### src/rtl/commit_trace_buffer.sv
// Commit-trace capture at the writeback stage: classify, filter, arm/trigger, show-ahead FIFO.
// Define COMMIT_TRACE_TS_EN to stamp each record with a free-running cycle counter on o_trace_ts.
module commit_trace_buffer #(
    parameter int XLEN  = 32,
    parameter int DEPTH = 16,
    parameter int TS_W  = 32
) (
    input  logic                       clk,
    input  logic                       rst,
    input  logic                       i_commit_valid,
    input  logic [XLEN-1:0]            i_commit_pc,
    input  logic [31:0]                i_commit_instr,
    input  logic [4:0]                 i_commit_rd,
    input  logic                       i_commit_reg_wr,
    input  logic                       i_commit_is_load,
    input  logic                       i_commit_is_store,
    input  logic [XLEN-1:0]            i_commit_wdata,
    input  logic [XLEN-1:0]            i_commit_mem_addr,
    input  logic [1:0]                 i_mode,
    input  logic                       i_arm,
    input  logic                       i_disarm,
    input  logic                       i_trig_en,
    input  logic [XLEN-1:0]            i_trig_pc,
    output logic                       o_trace_valid,
    input  logic                       i_trace_ready,
    output logic [1:0]                 o_trace_kind,
    output logic [XLEN-1:0]            o_trace_pc,
    output logic [31:0]                o_trace_instr,
    output logic [4:0]                 o_trace_rd,
    output logic [XLEN-1:0]            o_trace_data,
    output logic [XLEN-1:0]            o_trace_addr,
    output logic [TS_W-1:0]            o_trace_ts,
    output logic [$clog2(DEPTH):0]     o_fill_count,
    output logic [15:0]                o_overflow_cnt,
    output logic                       o_capturing
);

    localparam int AW = $clog2(DEPTH);
    localparam int CW = AW + 1;

    typedef enum logic [1:0] {
        IDLE      = 2'd0,
        WAIT_TRIG = 2'd1,
        CAPTURE   = 2'd2
    } state_t;

    state_t            r_state;
    logic [AW-1:0]     r_wrPtr;
    logic [AW-1:0]     r_rdPtr;
    logic [CW-1:0]     r_count;
    logic [15:0]       r_ovfCnt;

    logic [1:0]        r_memKind  [DEPTH];
    logic [XLEN-1:0]   r_memPc    [DEPTH];
    logic [31:0]       r_memInstr [DEPTH];
    logic [4:0]        r_memRd    [DEPTH];
    logic [XLEN-1:0]   r_memData  [DEPTH];
    logic [XLEN-1:0]   r_memAddr  [DEPTH];

    logic              w_qualify;
    logic [1:0]        w_kind;
    logic              w_pass;
    logic              w_trigHit;
    logic              w_push;
    logic              w_pop;
    logic              w_full;
    logic              w_accept;
    logic              w_drop;
    logic [4:0]        w_recRd;
    logic [XLEN-1:0]   w_recAddr;

    assign w_qualify = i_commit_valid && (i_commit_instr != 32'h0);

    always_comb begin
        w_kind = 2'd0;
        if (i_commit_is_store)
            w_kind = 2'd3;
        else if (i_commit_is_load)
            w_kind = 2'd2;
        else if (i_commit_reg_wr && (i_commit_rd != 5'd0))
            w_kind = 2'd1;
    end

    always_comb begin
        w_pass = 1'b0;
        case (i_mode)
            2'b00:   w_pass = 1'b1;
            2'b01:   w_pass = w_kind[1];
            2'b10:   w_pass = (w_kind == 2'd1);
            default: w_pass = 1'b0;
        endcase
    end

    // Only loads/stores carry an address; only loads/reg-writes carry a destination.
    assign w_recRd   = (w_kind == 2'd1 || w_kind == 2'd2) ? i_commit_rd : 5'd0;
    assign w_recAddr = w_kind[1] ? i_commit_mem_addr : '0;

    assign w_trigHit = (r_state == WAIT_TRIG) && w_qualify && (i_commit_pc == i_trig_pc);
    assign w_push    = w_qualify && w_pass && ((r_state == CAPTURE) || w_trigHit);
    assign w_pop     = o_trace_valid && i_trace_ready;
    assign w_full    = (r_count == CW'(DEPTH));
    assign w_accept  = w_push && (!w_full || w_pop);
    assign w_drop    = w_push && w_full && !w_pop;

    always_ff @(posedge clk) begin
        if (rst) begin
            r_state <= IDLE;
        end else if (i_disarm) begin
            r_state <= IDLE;
        end else begin
            case (r_state)
                IDLE:      if (i_arm) r_state <= i_trig_en ? WAIT_TRIG : CAPTURE;
                WAIT_TRIG: if (w_trigHit) r_state <= CAPTURE;
                CAPTURE:   r_state <= CAPTURE;
                default:   r_state <= IDLE;
            endcase
        end
    end

    always_ff @(posedge clk) begin
        if (rst) begin
            r_wrPtr  <= '0;
            r_rdPtr  <= '0;
            r_count  <= '0;
            r_ovfCnt <= 16'd0;
        end else begin
            if (w_accept)
                r_wrPtr <= r_wrPtr + 1'b1;
            if (w_pop)
                r_rdPtr <= r_rdPtr + 1'b1;
            case ({w_accept, w_pop})
                2'b10:   r_count <= r_count + 1'b1;
                2'b01:   r_count <= r_count - 1'b1;
                default: r_count <= r_count;
            endcase
            if (w_drop && (r_ovfCnt != 16'hFFFF))
                r_ovfCnt <= r_ovfCnt + 16'd1;
        end
    end

    // When full with a same-cycle pop, r_wrPtr equals r_rdPtr and overwrites the departing head.
    always_ff @(posedge clk) begin
        if (w_accept) begin
            r_memKind[r_wrPtr]  <= w_kind;
            r_memPc[r_wrPtr]    <= i_commit_pc;
            r_memInstr[r_wrPtr] <= i_commit_instr;
            r_memRd[r_wrPtr]    <= w_recRd;
            r_memData[r_wrPtr]  <= i_commit_wdata;
            r_memAddr[r_wrPtr]  <= w_recAddr;
        end
    end

`ifdef COMMIT_TRACE_TS_EN
    logic [TS_W-1:0] r_tsCnt;
    logic [TS_W-1:0] r_memTs [DEPTH];

    always_ff @(posedge clk) begin
        if (rst)
            r_tsCnt <= '0;
        else
            r_tsCnt <= r_tsCnt + 1'b1;
    end

    always_ff @(posedge clk) begin
        if (w_accept)
            r_memTs[r_wrPtr] <= r_tsCnt;
    end

    assign o_trace_ts = r_memTs[r_rdPtr];
`else
    assign o_trace_ts = '0;
`endif

    assign o_trace_valid  = (r_count != '0);
    assign o_trace_kind   = r_memKind[r_rdPtr];
    assign o_trace_pc     = r_memPc[r_rdPtr];
    assign o_trace_instr  = r_memInstr[r_rdPtr];
    assign o_trace_rd     = r_memRd[r_rdPtr];
    assign o_trace_data   = r_memData[r_rdPtr];
    assign o_trace_addr   = r_memAddr[r_rdPtr];
    assign o_fill_count   = r_count;
    assign o_overflow_cnt = r_ovfCnt;
    assign o_capturing    = (r_state == CAPTURE);

endmodule

### config.mk
export PLATFORM = ihp-sg13g2
export DESIGN_NAME = commit_trace_buffer
export DESIGN_NICKNAME = d
export VERILOG_FILES = /design/src/rtl/commit_trace_buffer.sv
export SDC_FILE = /design/constraint.sdc
export NUM_CORES = 2
export LEC_CHECK = 0
export BUFFER_PORTS_ARGS = -buffer_cell sg13g2_buf_2
export CAP_MARGIN = 40
export CORE_ASPECT_RATIO = 0.8
export CORE_MARGIN = 22
export CORE_UTILIZATION = 40
export DETAILED_ROUTE_END_ITERATION = 6
export HOLD_SLACK_MARGIN = 0.1
export PLACE_DENSITY_LB_ADDON = 0.3
export SYNTH_ARGS = -nofsm -noshare
export SYNTH_HDL_FRONTEND = slang
export SYNTH_SLANG_ARGS = --single-unit
### constraint.sdc
create_clock -name clk -period 1.9 [get_ports clk]
set_clock_uncertainty 0.05 [all_clocks]
set_input_delay 0 -clock clk [delete_from_list [all_inputs] [get_ports clk]]
set_output_delay 0 -clock clk [all_outputs]
set_load 0.03 [all_outputs]
### ihp-sg13g2_excerpts/config.mk
# Excerpt of ihp-sg13g2/config.mk
# The design's config.mk overrides what is set with ?=.
export DONT_USE_CELLS += \
sg13g2_lgcp_1 \
sg13g2_sighold \
sg13g2_slgcp_1 \
sg13g2_dfrbp_2
export CORE_MARGIN ?= 17.5
export PLACE_DENSITY ?= 0.65
export MIN_ROUTING_LAYER    ?= Metal2
export MAX_ROUTING_LAYER    ?= Metal5
### ihp-sg13g2_excerpts/tech.lef
# Excerpt of ihp-sg13g2/lef/sg13g2_tech.lef
LAYER Metal1
  TYPE ROUTING ;
  DIRECTION HORIZONTAL ;
  PITCH 0.42 ;
  WIDTH 0.16 ;
END Metal1
LAYER Metal2
  TYPE ROUTING ;
  DIRECTION VERTICAL ;
  PITCH 0.48 ;
  WIDTH 0.20 ;
END Metal2
LAYER Metal3
  TYPE ROUTING ;
  DIRECTION HORIZONTAL ;
  PITCH 0.42 ;
  WIDTH 0.20 ;
END Metal3
LAYER Metal4
  TYPE ROUTING ;
  DIRECTION VERTICAL ;
  PITCH 0.48 ;
  WIDTH 0.20 ;
END Metal4
LAYER Metal5
  TYPE ROUTING ;
  DIRECTION HORIZONTAL ;
  PITCH 0.42 ;
  WIDTH 0.20 ;
END Metal5
# Excerpt of ihp-sg13g2/lef/sg13g2_stdcell.lef
SITE CoreSite
  CLASS CORE ;
  SIZE 0.48 BY 3.78 ;
END CoreSite
### ihp-sg13g2_excerpts/setRC.tcl
# Excerpt of ihp-sg13g2/setRC.tcl
# kohm/um and pF/um, for estimates until the routed wires are extracted.
set_layer_rc -layer Metal2 -resistance 2.53519E-03 -capacitance 1.69121E-04
set_layer_rc -layer Metal3 -resistance 1.54329E-03 -capacitance 1.82832E-04
set_layer_rc -layer Metal4 -resistance 6.31424E-04 -capacitance 1.66454E-04
set_layer_rc -layer Metal5 -resistance 6.84051E-04 -capacitance 8.57431E-05
set_wire_rc -signal -resistance 2.07259E-03 -capacitance 1.73072E-04
set_wire_rc -clock -resistance 2.48603E-03 -capacitance 1.44812E-04
### ihp-sg13g2_excerpts/cells.lib
/* Parts of the Liberty data used for synthesis and timing (excerpt, values as in the source). It
   holds, for a selection of cell families, the type with the most instances after synthesis. Some
   cells of the worst setup path after synthesis are included. Delay tables are given for some arcs
   of that path, cut to the rows and columns near its slews and loads. Where several tables fit an
   arc's edges, the slowest sets its delay; tables that set no delay on this path are left out.
   Everything else is left out. */
/* ihp-sg13g2/lib/sg13g2_stdcell_typ_1p20V_25C.lib */
library (sg13g2_stdcell_typ_1p20V_25C) {
  delay_model : table_lookup;
  capacitive_load_unit (1,pf);
  leakage_power_unit : "1pW";
  time_unit : "1ns";
  voltage_unit : "1V";
  input_threshold_pct_fall : 50;
  input_threshold_pct_rise : 50;
  nom_temperature : 25;
  nom_voltage : 1.2;
  output_threshold_pct_fall : 50;
  output_threshold_pct_rise : 50;
  slew_lower_threshold_pct_fall : 20;
  slew_lower_threshold_pct_rise : 20;
  slew_upper_threshold_pct_fall : 80;
  slew_upper_threshold_pct_rise : 80;
  operating_conditions (sg13g2_stdcell_typ_1p20V_25C) {
    process : 1;
    temperature : 25;
    voltage : 1.2;
  }
  lu_table_template (TIMING_DELAY_7x7ds1) {
    variable_1 : input_net_transition;
    variable_2 : total_output_net_capacitance;
  }
  cell (sg13g2_buf_1) {
    area : 7.2576;
    cell_leakage_power : 110.317;
    pin (X) {
      direction : "output";
      function : "A";
    }
    pin (A) {
      direction : "input";
      capacitance : 0.00226339;
    }
  }
  cell (sg13g2_buf_16) {
    area : 45.36;
    pin (X) {
      direction : "output";
      function : "A";
      timing () {
        related_pin : "A";
        timing_sense : positive_unate;
        timing_type : combinational;
        cell_fall (TIMING_DELAY_7x7ds1) {
          index_1 ("0.0186, 0.0966");
          index_2 ("0.001, 0.3744");
          values ( \
            "0.0631229, 0.12956", \
            "0.100157, 0.167888" \
          );
        }
      }
    }
    pin (A) {
      direction : "input";
      capacitance : 0.0170499;
    }
  }
  cell (sg13g2_buf_8) {
    area : 23.5872;
    pin (X) {
      direction : "output";
      function : "A";
      timing () {
        related_pin : "A";
        timing_sense : positive_unate;
        timing_type : combinational;
        cell_rise (TIMING_DELAY_7x7ds1) {
          index_1 ("0.0966, 0.174");
          index_2 ("0.001, 0.1872");
          values ( \
            "0.0936785, 0.167695", \
            "0.118276, 0.194256" \
          );
        }
      }
    }
    pin (A) {
      direction : "input";
      capacitance : 0.00856578;
    }
  }
  cell (sg13g2_dfrbpq_1) {
    area : 48.9888;
    cell_leakage_power : 510.516;
    pin (Q) {
      direction : "output";
      function : "IQ";
      timing () {
        related_pin : "CLK";
        timing_sense : non_unate;
        timing_type : rising_edge;
        cell_fall (TIMING_DELAY_7x7ds1) {
          index_1 ("0.0186, 0.0966");
          index_2 ("0.001, 0.0234");
          values ( \
            "0.154285, 0.209118", \
            "0.191894, 0.246853" \
          );
        }
      }
    }
    pin (CLK) {
      direction : "input";
      capacitance : 0.00276968;
    }
    pin (D) {
      direction : "input";
      capacitance : 0.00141962;
    }
    pin (RESET_B) {
      direction : "input";
      capacitance : 0.00508666;
    }
    ff (IQ,IQN) {
      clear : "RESET_B'";
      clocked_on : "CLK";
      next_state : "D";
    }
  }
  cell (sg13g2_mux2_1) {
    area : 18.144;
    cell_leakage_power : 246.339;
    pin (X) {
      direction : "output";
      function : "(!S*A0)+(S*A1)";
      timing () {
        related_pin : "S";
        timing_sense : negative_unate;
        timing_type : combinational;
        when : "(A0 * !A1)";
        cell_fall (TIMING_DELAY_7x7ds1) {
          index_1 ("0.0186, 0.0966");
          index_2 ("0.001, 0.0234, 0.039");
          values ( \
            "0.138607, 0.204684, 0.240811", \
            "0.171992, 0.237997, 0.274246" \
          );
        }
      }
    }
    pin (A0) {
      direction : "input";
      capacitance : 0.00278055;
    }
    pin (A1) {
      direction : "input";
      capacitance : 0.00288461;
    }
    pin (S) {
      direction : "input";
      capacitance : 0.00505031;
    }
  }
  cell (sg13g2_nand2_1) {
    area : 7.2576;
    cell_leakage_power : 81.2456;
    pin (Y) {
      direction : "output";
      function : "!(A*B)";
    }
    pin (A) {
      direction : "input";
      capacitance : 0.00288593;
    }
    pin (B) {
      direction : "input";
      capacitance : 0.00297812;
    }
  }
  cell (sg13g2_nand2b_2) {
    area : 14.5152;
    pin (Y) {
      direction : "output";
      function : "!(!A_N*B)";
      timing () {
        related_pin : "A_N";
        timing_sense : positive_unate;
        timing_type : combinational;
        cell_fall (TIMING_DELAY_7x7ds1) {
          index_1 ("0.0186, 0.0966");
          index_2 ("0.001, 0.0468, 0.078");
          values ( \
            "0.0842136, 0.188233, 0.254974", \
            "0.122387, 0.226631, 0.293458" \
          );
        }
      }
    }
    pin (A_N) {
      direction : "input";
      capacitance : 0.00219968;
    }
    pin (B) {
      direction : "input";
      capacitance : 0.00561566;
    }
  }
  cell (sg13g2_nor4_2) {
    area : 21.7728;
    pin (Y) {
      direction : "output";
      function : "!(A+B+C+D)";
      timing () {
        related_pin : "A";
        timing_sense : negative_unate;
        timing_type : combinational;
        cell_rise (TIMING_DELAY_7x7ds1) {
          index_1 ("0.0186, 0.0966, 0.174");
          index_2 ("0.001, 0.0468");
          values ( \
            "0.111204, 0.386114", \
            "0.13666, 0.41212", \
            "0.153314, 0.431654" \
          );
        }
      }
    }
    pin (A) {
      direction : "input";
      capacitance : 0.00575888;
    }
    pin (B) {
      direction : "input";
      capacitance : 0.00571716;
    }
    pin (C) {
      direction : "input";
      capacitance : 0.00567206;
    }
    pin (D) {
      direction : "input";
      capacitance : 0.00553397;
    }
  }
  cell (sg13g2_o21ai_1) {
    area : 9.072;
    cell_leakage_power : 126.64;
    pin (Y) {
      direction : "output";
      function : "!((A1+A2)*B1)";
      timing () {
        related_pin : "A2";
        timing_sense : negative_unate;
        timing_type : combinational;
        cell_rise (TIMING_DELAY_7x7ds1) {
          index_1 ("0.0186, 0.0966, 0.174");
          index_2 ("0.001, 0.0234");
          values ( \
            "0.0584838, 0.216364", \
            "0.0878974, 0.251992", \
            "0.108542, 0.286795" \
          );
        }
      }
    }
    pin (A1) {
      direction : "input";
      capacitance : 0.00337155;
    }
    pin (A2) {
      direction : "input";
      capacitance : 0.0033406;
    }
    pin (B1) {
      direction : "input";
      capacitance : 0.00320963;
    }
  }
}
The excerpt's cells in the synthesized netlist
instances and area
  cell              number  total area (um^2)
  dfrbpq_1          2195    107530.4
  mux2_1            1680    30481.9
  nand2_1           568     4122.3
  o21ai_1           539     4889.8
  buf_1             490     3556.2
  buf_8             71      1674.7
  buf_16            28      1270.1
  nor4_2            5       108.9
  nand2b_2          1       14.5
  other types (25)  1275    32031.3
  total             6852    185680.2

Worst setup path after synthesis, arc by arc
Ideal clock, no wire load.

launch
  path kind = reg-to-reg
  launch clock arrival = 0.0000 ns

arc by arc
  cell      arc     edge in and out  slew at the input (ns)  fanout  load (pF)  arc delay (ns)
  dfrbpq_1  CLK->Q  rise->fall       0.0000                  1       0.0026     0.1492
  buf_2     A->X    fall->fall       0.0190                  4       0.0102     0.0736
  nand2b_2  A_N->Y  fall->fall       0.0291                  2       0.0088     0.1072
  nor4_2    A->Y    fall->rise       0.0442                  1       0.0031     0.1323
  nand4_1   D->Y    rise->fall       0.0908                  2       0.0060     0.1472
  o21ai_1   A2->Y   fall->rise       0.1106                  1       0.0087     0.1490
  buf_8     A->X    rise->rise       0.1313                  6       0.0232     0.1136
  nand3_1   A->Y    rise->fall       0.0303                  1       0.0036     0.0634
  buf_4     A->X    fall->fall       0.0564                  2       0.0224     0.0955
  buf_16    A->X    fall->fall       0.0331                  10      0.0460     0.0780
  nor4_2    C->Y    fall->rise       0.0250                  1       0.0087     0.1398
  buf_8     A->X    rise->rise       0.1381                  4       0.0521     0.1274
  buf_16    A->X    rise->rise       0.0438                  7       0.1214     0.0921
  buf_16    A->X    rise->rise       0.0446                  10      0.0510     0.0785
  mux2_1    S->X    rise->fall       0.0277                  1       0.0014     0.1438

end of the path
  data arrival time = 1.6908 ns
  required time = 1.7278 ns
  setup slack = 0.0370 ns

==> tab_implementation.tex <==
\begin{tabular}{lr}
\hline
Metric & Value \\
\hline
\multicolumn{2}{l}{\textbf{Outcome}} \\
Run status & complete, but fails checks \\
Violations in the final reports & max-fanout violations, negative setup slack \\
\multicolumn{2}{l}{\textbf{Route}} \\
Detail-routed via count per cell & 5.866 \\
Routed wire per std cell & 37.55 um \\
Total length of routed Metal3 wires & 183800 um \\
DRC errors left & 0 \\
Wire length the detailed router placed on Metal2 & 210300 um \\
Routed Metal4 length & 3646 um \\
Count of vias placed by the detailed router & 62116 \\
Iteration-0 DRC Markers & 2423 \\
Final antenna-violating net count & 0 \\
Drt first pass iters & 5 \\
DRT Wirelength & 397700 um \\
\multicolumn{2}{l}{\textbf{GRT}} \\
Largest net degree at the start of global routing & 9 \\
Number of global-route vias before repair & 69352 \\
Wire length of the first global-routing pass & 577300 um \\
Total track usage & 9.454\% \\
Number of antenna violations at the first check in global routing & 10 \\
Overall overflow remaining after global route & 0 \\
\multicolumn{2}{l}{\textbf{Yosys}} \\
Post-Syn Area & 0.1857 mm2 \\
Most used flip-flop cell after synthesis & sg13g2\_dfrbpq\_1 \\
Xor/xnor cell area share of the yosys netlist & 0.2814\% \\
Cell accounting for the most synthesized area & sg13g2\_dfrbpq\_1 \\
Share of synthesized cell area in and, or, nand and nor gates & 3.498\% \\
Multiplexer area fraction after synthesis & 29.96\% \\
Main combinational cell family by area after synthesis & multiplexers \\
Complex-gate fraction of the synthesized area & 2.806\% \\
Proportion of synthesized chip area in sequential cells & 57.91\% \\
Cells taking the most area after synthesis & sg13g2\_dfrbpq\_1, sg13g2\_mux2\_1, sg13g2\_mux4\_1, sg13g2\_o21ai\_1, sg13g2\_nand2\_1 \\
Area fraction of the dominant cell type after synthesis & 57.91\% \\
Number of cells produced by synthesis & 6852 \\
Number of distinct library cells after synthesis & 34 \\
Yosys warning count & 1 \\
Dominant cell by count in the synthesized netlist & sg13g2\_dfrbpq\_1 \\
Average footprint of a synthesized cell & 27.10 um2 \\
Synth cell count leaders & sg13g2\_dfrbpq\_1, sg13g2\_mux2\_1, sg13g2\_mux4\_1 \\
Flop and latch count out of synthesis & 2195 \\
\multicolumn{2}{l}{\textbf{Layout}} \\
Share of cells above drive strength 1 & 14.69\% \\
Layout Nets & 10717 \\
Area Growth Syn to Fin & 28.10\% \\
Post-Layout Inst Area & 0.2379 mm2 \\
\multicolumn{2}{l}{\textbf{Critical path}} \\
Critical path capture point type & flip-flop \\
Setup crit start kind & input port \\
Data required time at the worst endpoint & 2180 ps \\
Worst Path Class, Setup & in2reg \\
Slack of the worst reg-to-reg path & -240 ps \\
Cell breakdown of the critical path & buf\_2 -> xnor2\_1 -> nand4\_1 -> buf\_1 -> or4\_1 -> buf\_8 -> o21ai\_1 -> buf\_2 -> buf\_1 -> nand3\_1 -> buf\_4 -> nor4\_2 -> buf\_8 -> buf\_16 -> buf\_1 -> buf\_8 -> mux2\_1 \\
Critical path arrival & 2680 ps \\
Critical Path Fanout Max & 8 \\
Crit path launch & i\_commit\_pc[26] \\
Worst reg2reg path depth & 15 \\
FF-to-FF Start & r\_state[1] \\
Largest incremental delay on the critical path & 650 ps \\
Master of the slowest instance on the critical path & sg13g2\_xnor2\_1 \\
End of the worst register-to-register path & r\_memAddr[6][25] \\
\multicolumn{2}{l}{\textbf{Floorplanning}} \\
Die Width & 805.7 um \\
Placeable core region & 0.4633 mm2 \\
DIE AREA & 0.5265 mm2 \\
Initial core utilization & 40.08\% \\
Die height & 653.4 um \\
Number of well-tap cells placed & 0 \\
Number of rows in the core area & 161 \\
Number of I/O pins & 367 \\
\multicolumn{2}{l}{\textbf{Placed design}} \\
Detailed Place HPWL & 301500 um \\
Area post-placement & 0.2136 mm2 \\
Weighted congestion at the end of routability-driven global placement & 0.4794 \\
Port bufs & 334 \\
Post-Place Setup Slack & -1225 ps \\
\multicolumn{2}{l}{\textbf{Clock tree}} \\
H-tree Lvls & 6 \\
CTS tree & done \\
Skew-Pair Late Insertion Delay & 450 ps \\
Clock Sink Count & 2195 \\
Register clock-pin slew on the reported worst setup and hold paths & 20 ps \\
Deepest clock path buffer count & 4 \\
Number of CTS-inserted buffers & 348 \\
Master cell of the clock root buffer & sg13g2\_buf\_16 \\
\multicolumn{2}{l}{\textbf{Hold path}} \\
Start point of the worst min-delay path & r\_memAddr[12][6] \\
Worst min-delay path class & reg2reg \\
Number of cells on the worst hold path & 2 \\
End point of the most critical hold path & r\_memAddr[12][6] \\
\multicolumn{2}{l}{\textbf{STA}} \\
Setup Viol. Count Final & 2230 \\
Number of pins exceeding their max-slew limit in the final report & 0 \\
Relative slew slack & 65.50\% \\
Setup slack of the critical path after layout & -507.8 ps \\
Fmax & 0.4153 GHz \\
Pin slew with the least headroom to its limit & 865.1 ps \\
Number of max-fanout violations in the final report & 1 \\
Crit share post-route & 126.7\% \\
Final hold violation count & 0 \\
Final critical delay including setup and external delays & 2408 ps \\
RSZ-0062 raised after global routing & true \\
\multicolumn{2}{l}{\textbf{Power}} \\
Worst ir drop on vdd & 10.81 mV \\
Internal power of the cells & 100.0 mW \\
Power share of the clock group & 37.6\% \\
Sequential share of power & 52.6\% \\
Proportion of power drawn by combinational gates & 9.8\% \\
Power dissipated by switching net loads & 19.61 mW \\
Power density of the placed cells & 503.0 mW/mm2 \\
Switching Fraction & 16.40\% \\
Leak Pwr & 16020 nW \\
\multicolumn{2}{l}{\textbf{Run}} \\
Max Cap Violations & 0 \\
\hline
\end{tabular}
## state kept, by name, summed over array words and instances, names as in the netlist, named ones only
signal and flops:
r_memAddr 512, r_memData 512, r_memInstr 512, r_memPc 512, r_memRd 80, r_memKind 32
o_overflow_cnt 16, o_fill_count 5, r_rdPtr 4, r_wrPtr 4, r_state 2
## critical path: cells and delay by family
| family | cells | cell delay [ps] |
|---|---|---|
| AOI/OAI and AO/OA | 1 | 80 |
| and+or+nand+nor | 4 | 690 |
| xor gates and xnor gates | 1 | 650 |
| muxes | 1 | 150 |
| buffers and inverters | 10 | 1090 |
## final cells by class
class                           count  area (um2)
Antenna cell                        4       21.77
Timing Repair Buffer             1991       28300
Sequential cell                  2195      107500
Clock inverter                      1       7.258
Multi-Input combinational cell   3757       67870
Clock buffer                      394       17850
Inverter                           20       108.9
Fill cell                       23746      225400
Tie cell                         2227       16160
## how the worst max path moves through the flow
| stage | endpoint | slack, ps | cells past startpoint |
|---|---|---|---|
| floorplan | r_memData[6][0] | 40 | 14 |
| global placement | r_memPc[15][28] | -1260 | 14 |
| detailed placement | r_memAddr[10][6] | -1230 | 15 |
| CTS | r_memPc[6][1] | -330 | 14 |
| global route | r_memAddr[6][25] | -500 | 15 |
| finish | r_memAddr[6][25] | -510 | 17 |
## metrics by stage
step / setup TNS (ps) / util, % / hold WS [ps] / cells / total power [mW]
floorplan: 0 / - / 10.13 / 9077 / 71.86
global placement: -2230920 / 46.10 / 82.32 / 9891 / 74.56
detailed placement: -2120610 / 46.11 / 85.17 / 9893 / 74.60
CTS: -485670 / 51.04 / 100.3 / 10553 / 119.8
global route: -723690 / 51.34 / 117.1 / 10586 / 122.1
finish: -757260 / 51.34 / 229.8 / 10589 / 119.6
## layer usage
metal,global-route usage [%],up-vias,share of wire [%]
Metal1,-,32537,-
Metal2,21.95,29080,53
Metal3,16.23,499,46
Metal4,0.1208,0,0.92
Metal5,0,-,0
## repair_timing
| item | 4_1_cts | 5_1_grt |
|---|---|---|
| gates cloned | 0 | 0 |
| endpoints found under the hold margin | 2125 | 0 |
| gates resized for setup | 92 | 85 |
| hold buffers | 253 | 0 |
| setup buffers | 13 | 33 |
| endpoints found under the setup margin | 2303 | 2312 |
| pin swaps | 9 | 2 |
## layout by cell type (no fill, tap or decap), types with 11 or more instances in the layout
cell type             count
sg13g2_o21ai_1          539
sg13g2_mux4_1           660
sg13g2_buf_8            263
sg13g2_buf_1            589
sg13g2_nor2_1            53
sg13g2_nand2b_1          12
sg13g2_dlygate4sd3_1    253
sg13g2_nand4_1           32
sg13g2_nand3_1           14
sg13g2_xnor2_1           33
sg13g2_tiehi           2195
sg13g2_inv_1             20
sg13g2_tielo             32
sg13g2_buf_2            538
sg13g2_nor3_1            11
sg13g2_nor4_1            14
sg13g2_nor2b_1           20
sg13g2_dfrbpq_1        2192
sg13g2_and2_1            43
sg13g2_mux2_1          1680
sg13g2_or3_1             12
sg13g2_buf_4            227
sg13g2_a21oi_1           27
sg13g2_nand2_1          568
sg13g2_buf_16           515
## cell families (layout without fill, tap and decap cells)
logic type	after synthesis	after routing
muxes	2340	2340
DFF	2195	2195
buffers and inverters	898	2406
and+or+nand+nor	809	809
AOI/OAI and AO/OA	572	572
xor gates and xnor gates	36	36
other	2	2231
## power by group through the flow
stage	Combinational (mW)	Sequential, mW	Clock (mW)
finish	11.7	62.9	45.0
global route	12.3	62.9	46.9
detailed placement	11.2	63.4	0
global placement	11.1	63.4	0
floorplan	8.45	63.4	0
CTS	11.7	62.9	45.2
Note: power is estimated with default switching activity, not from simulation.
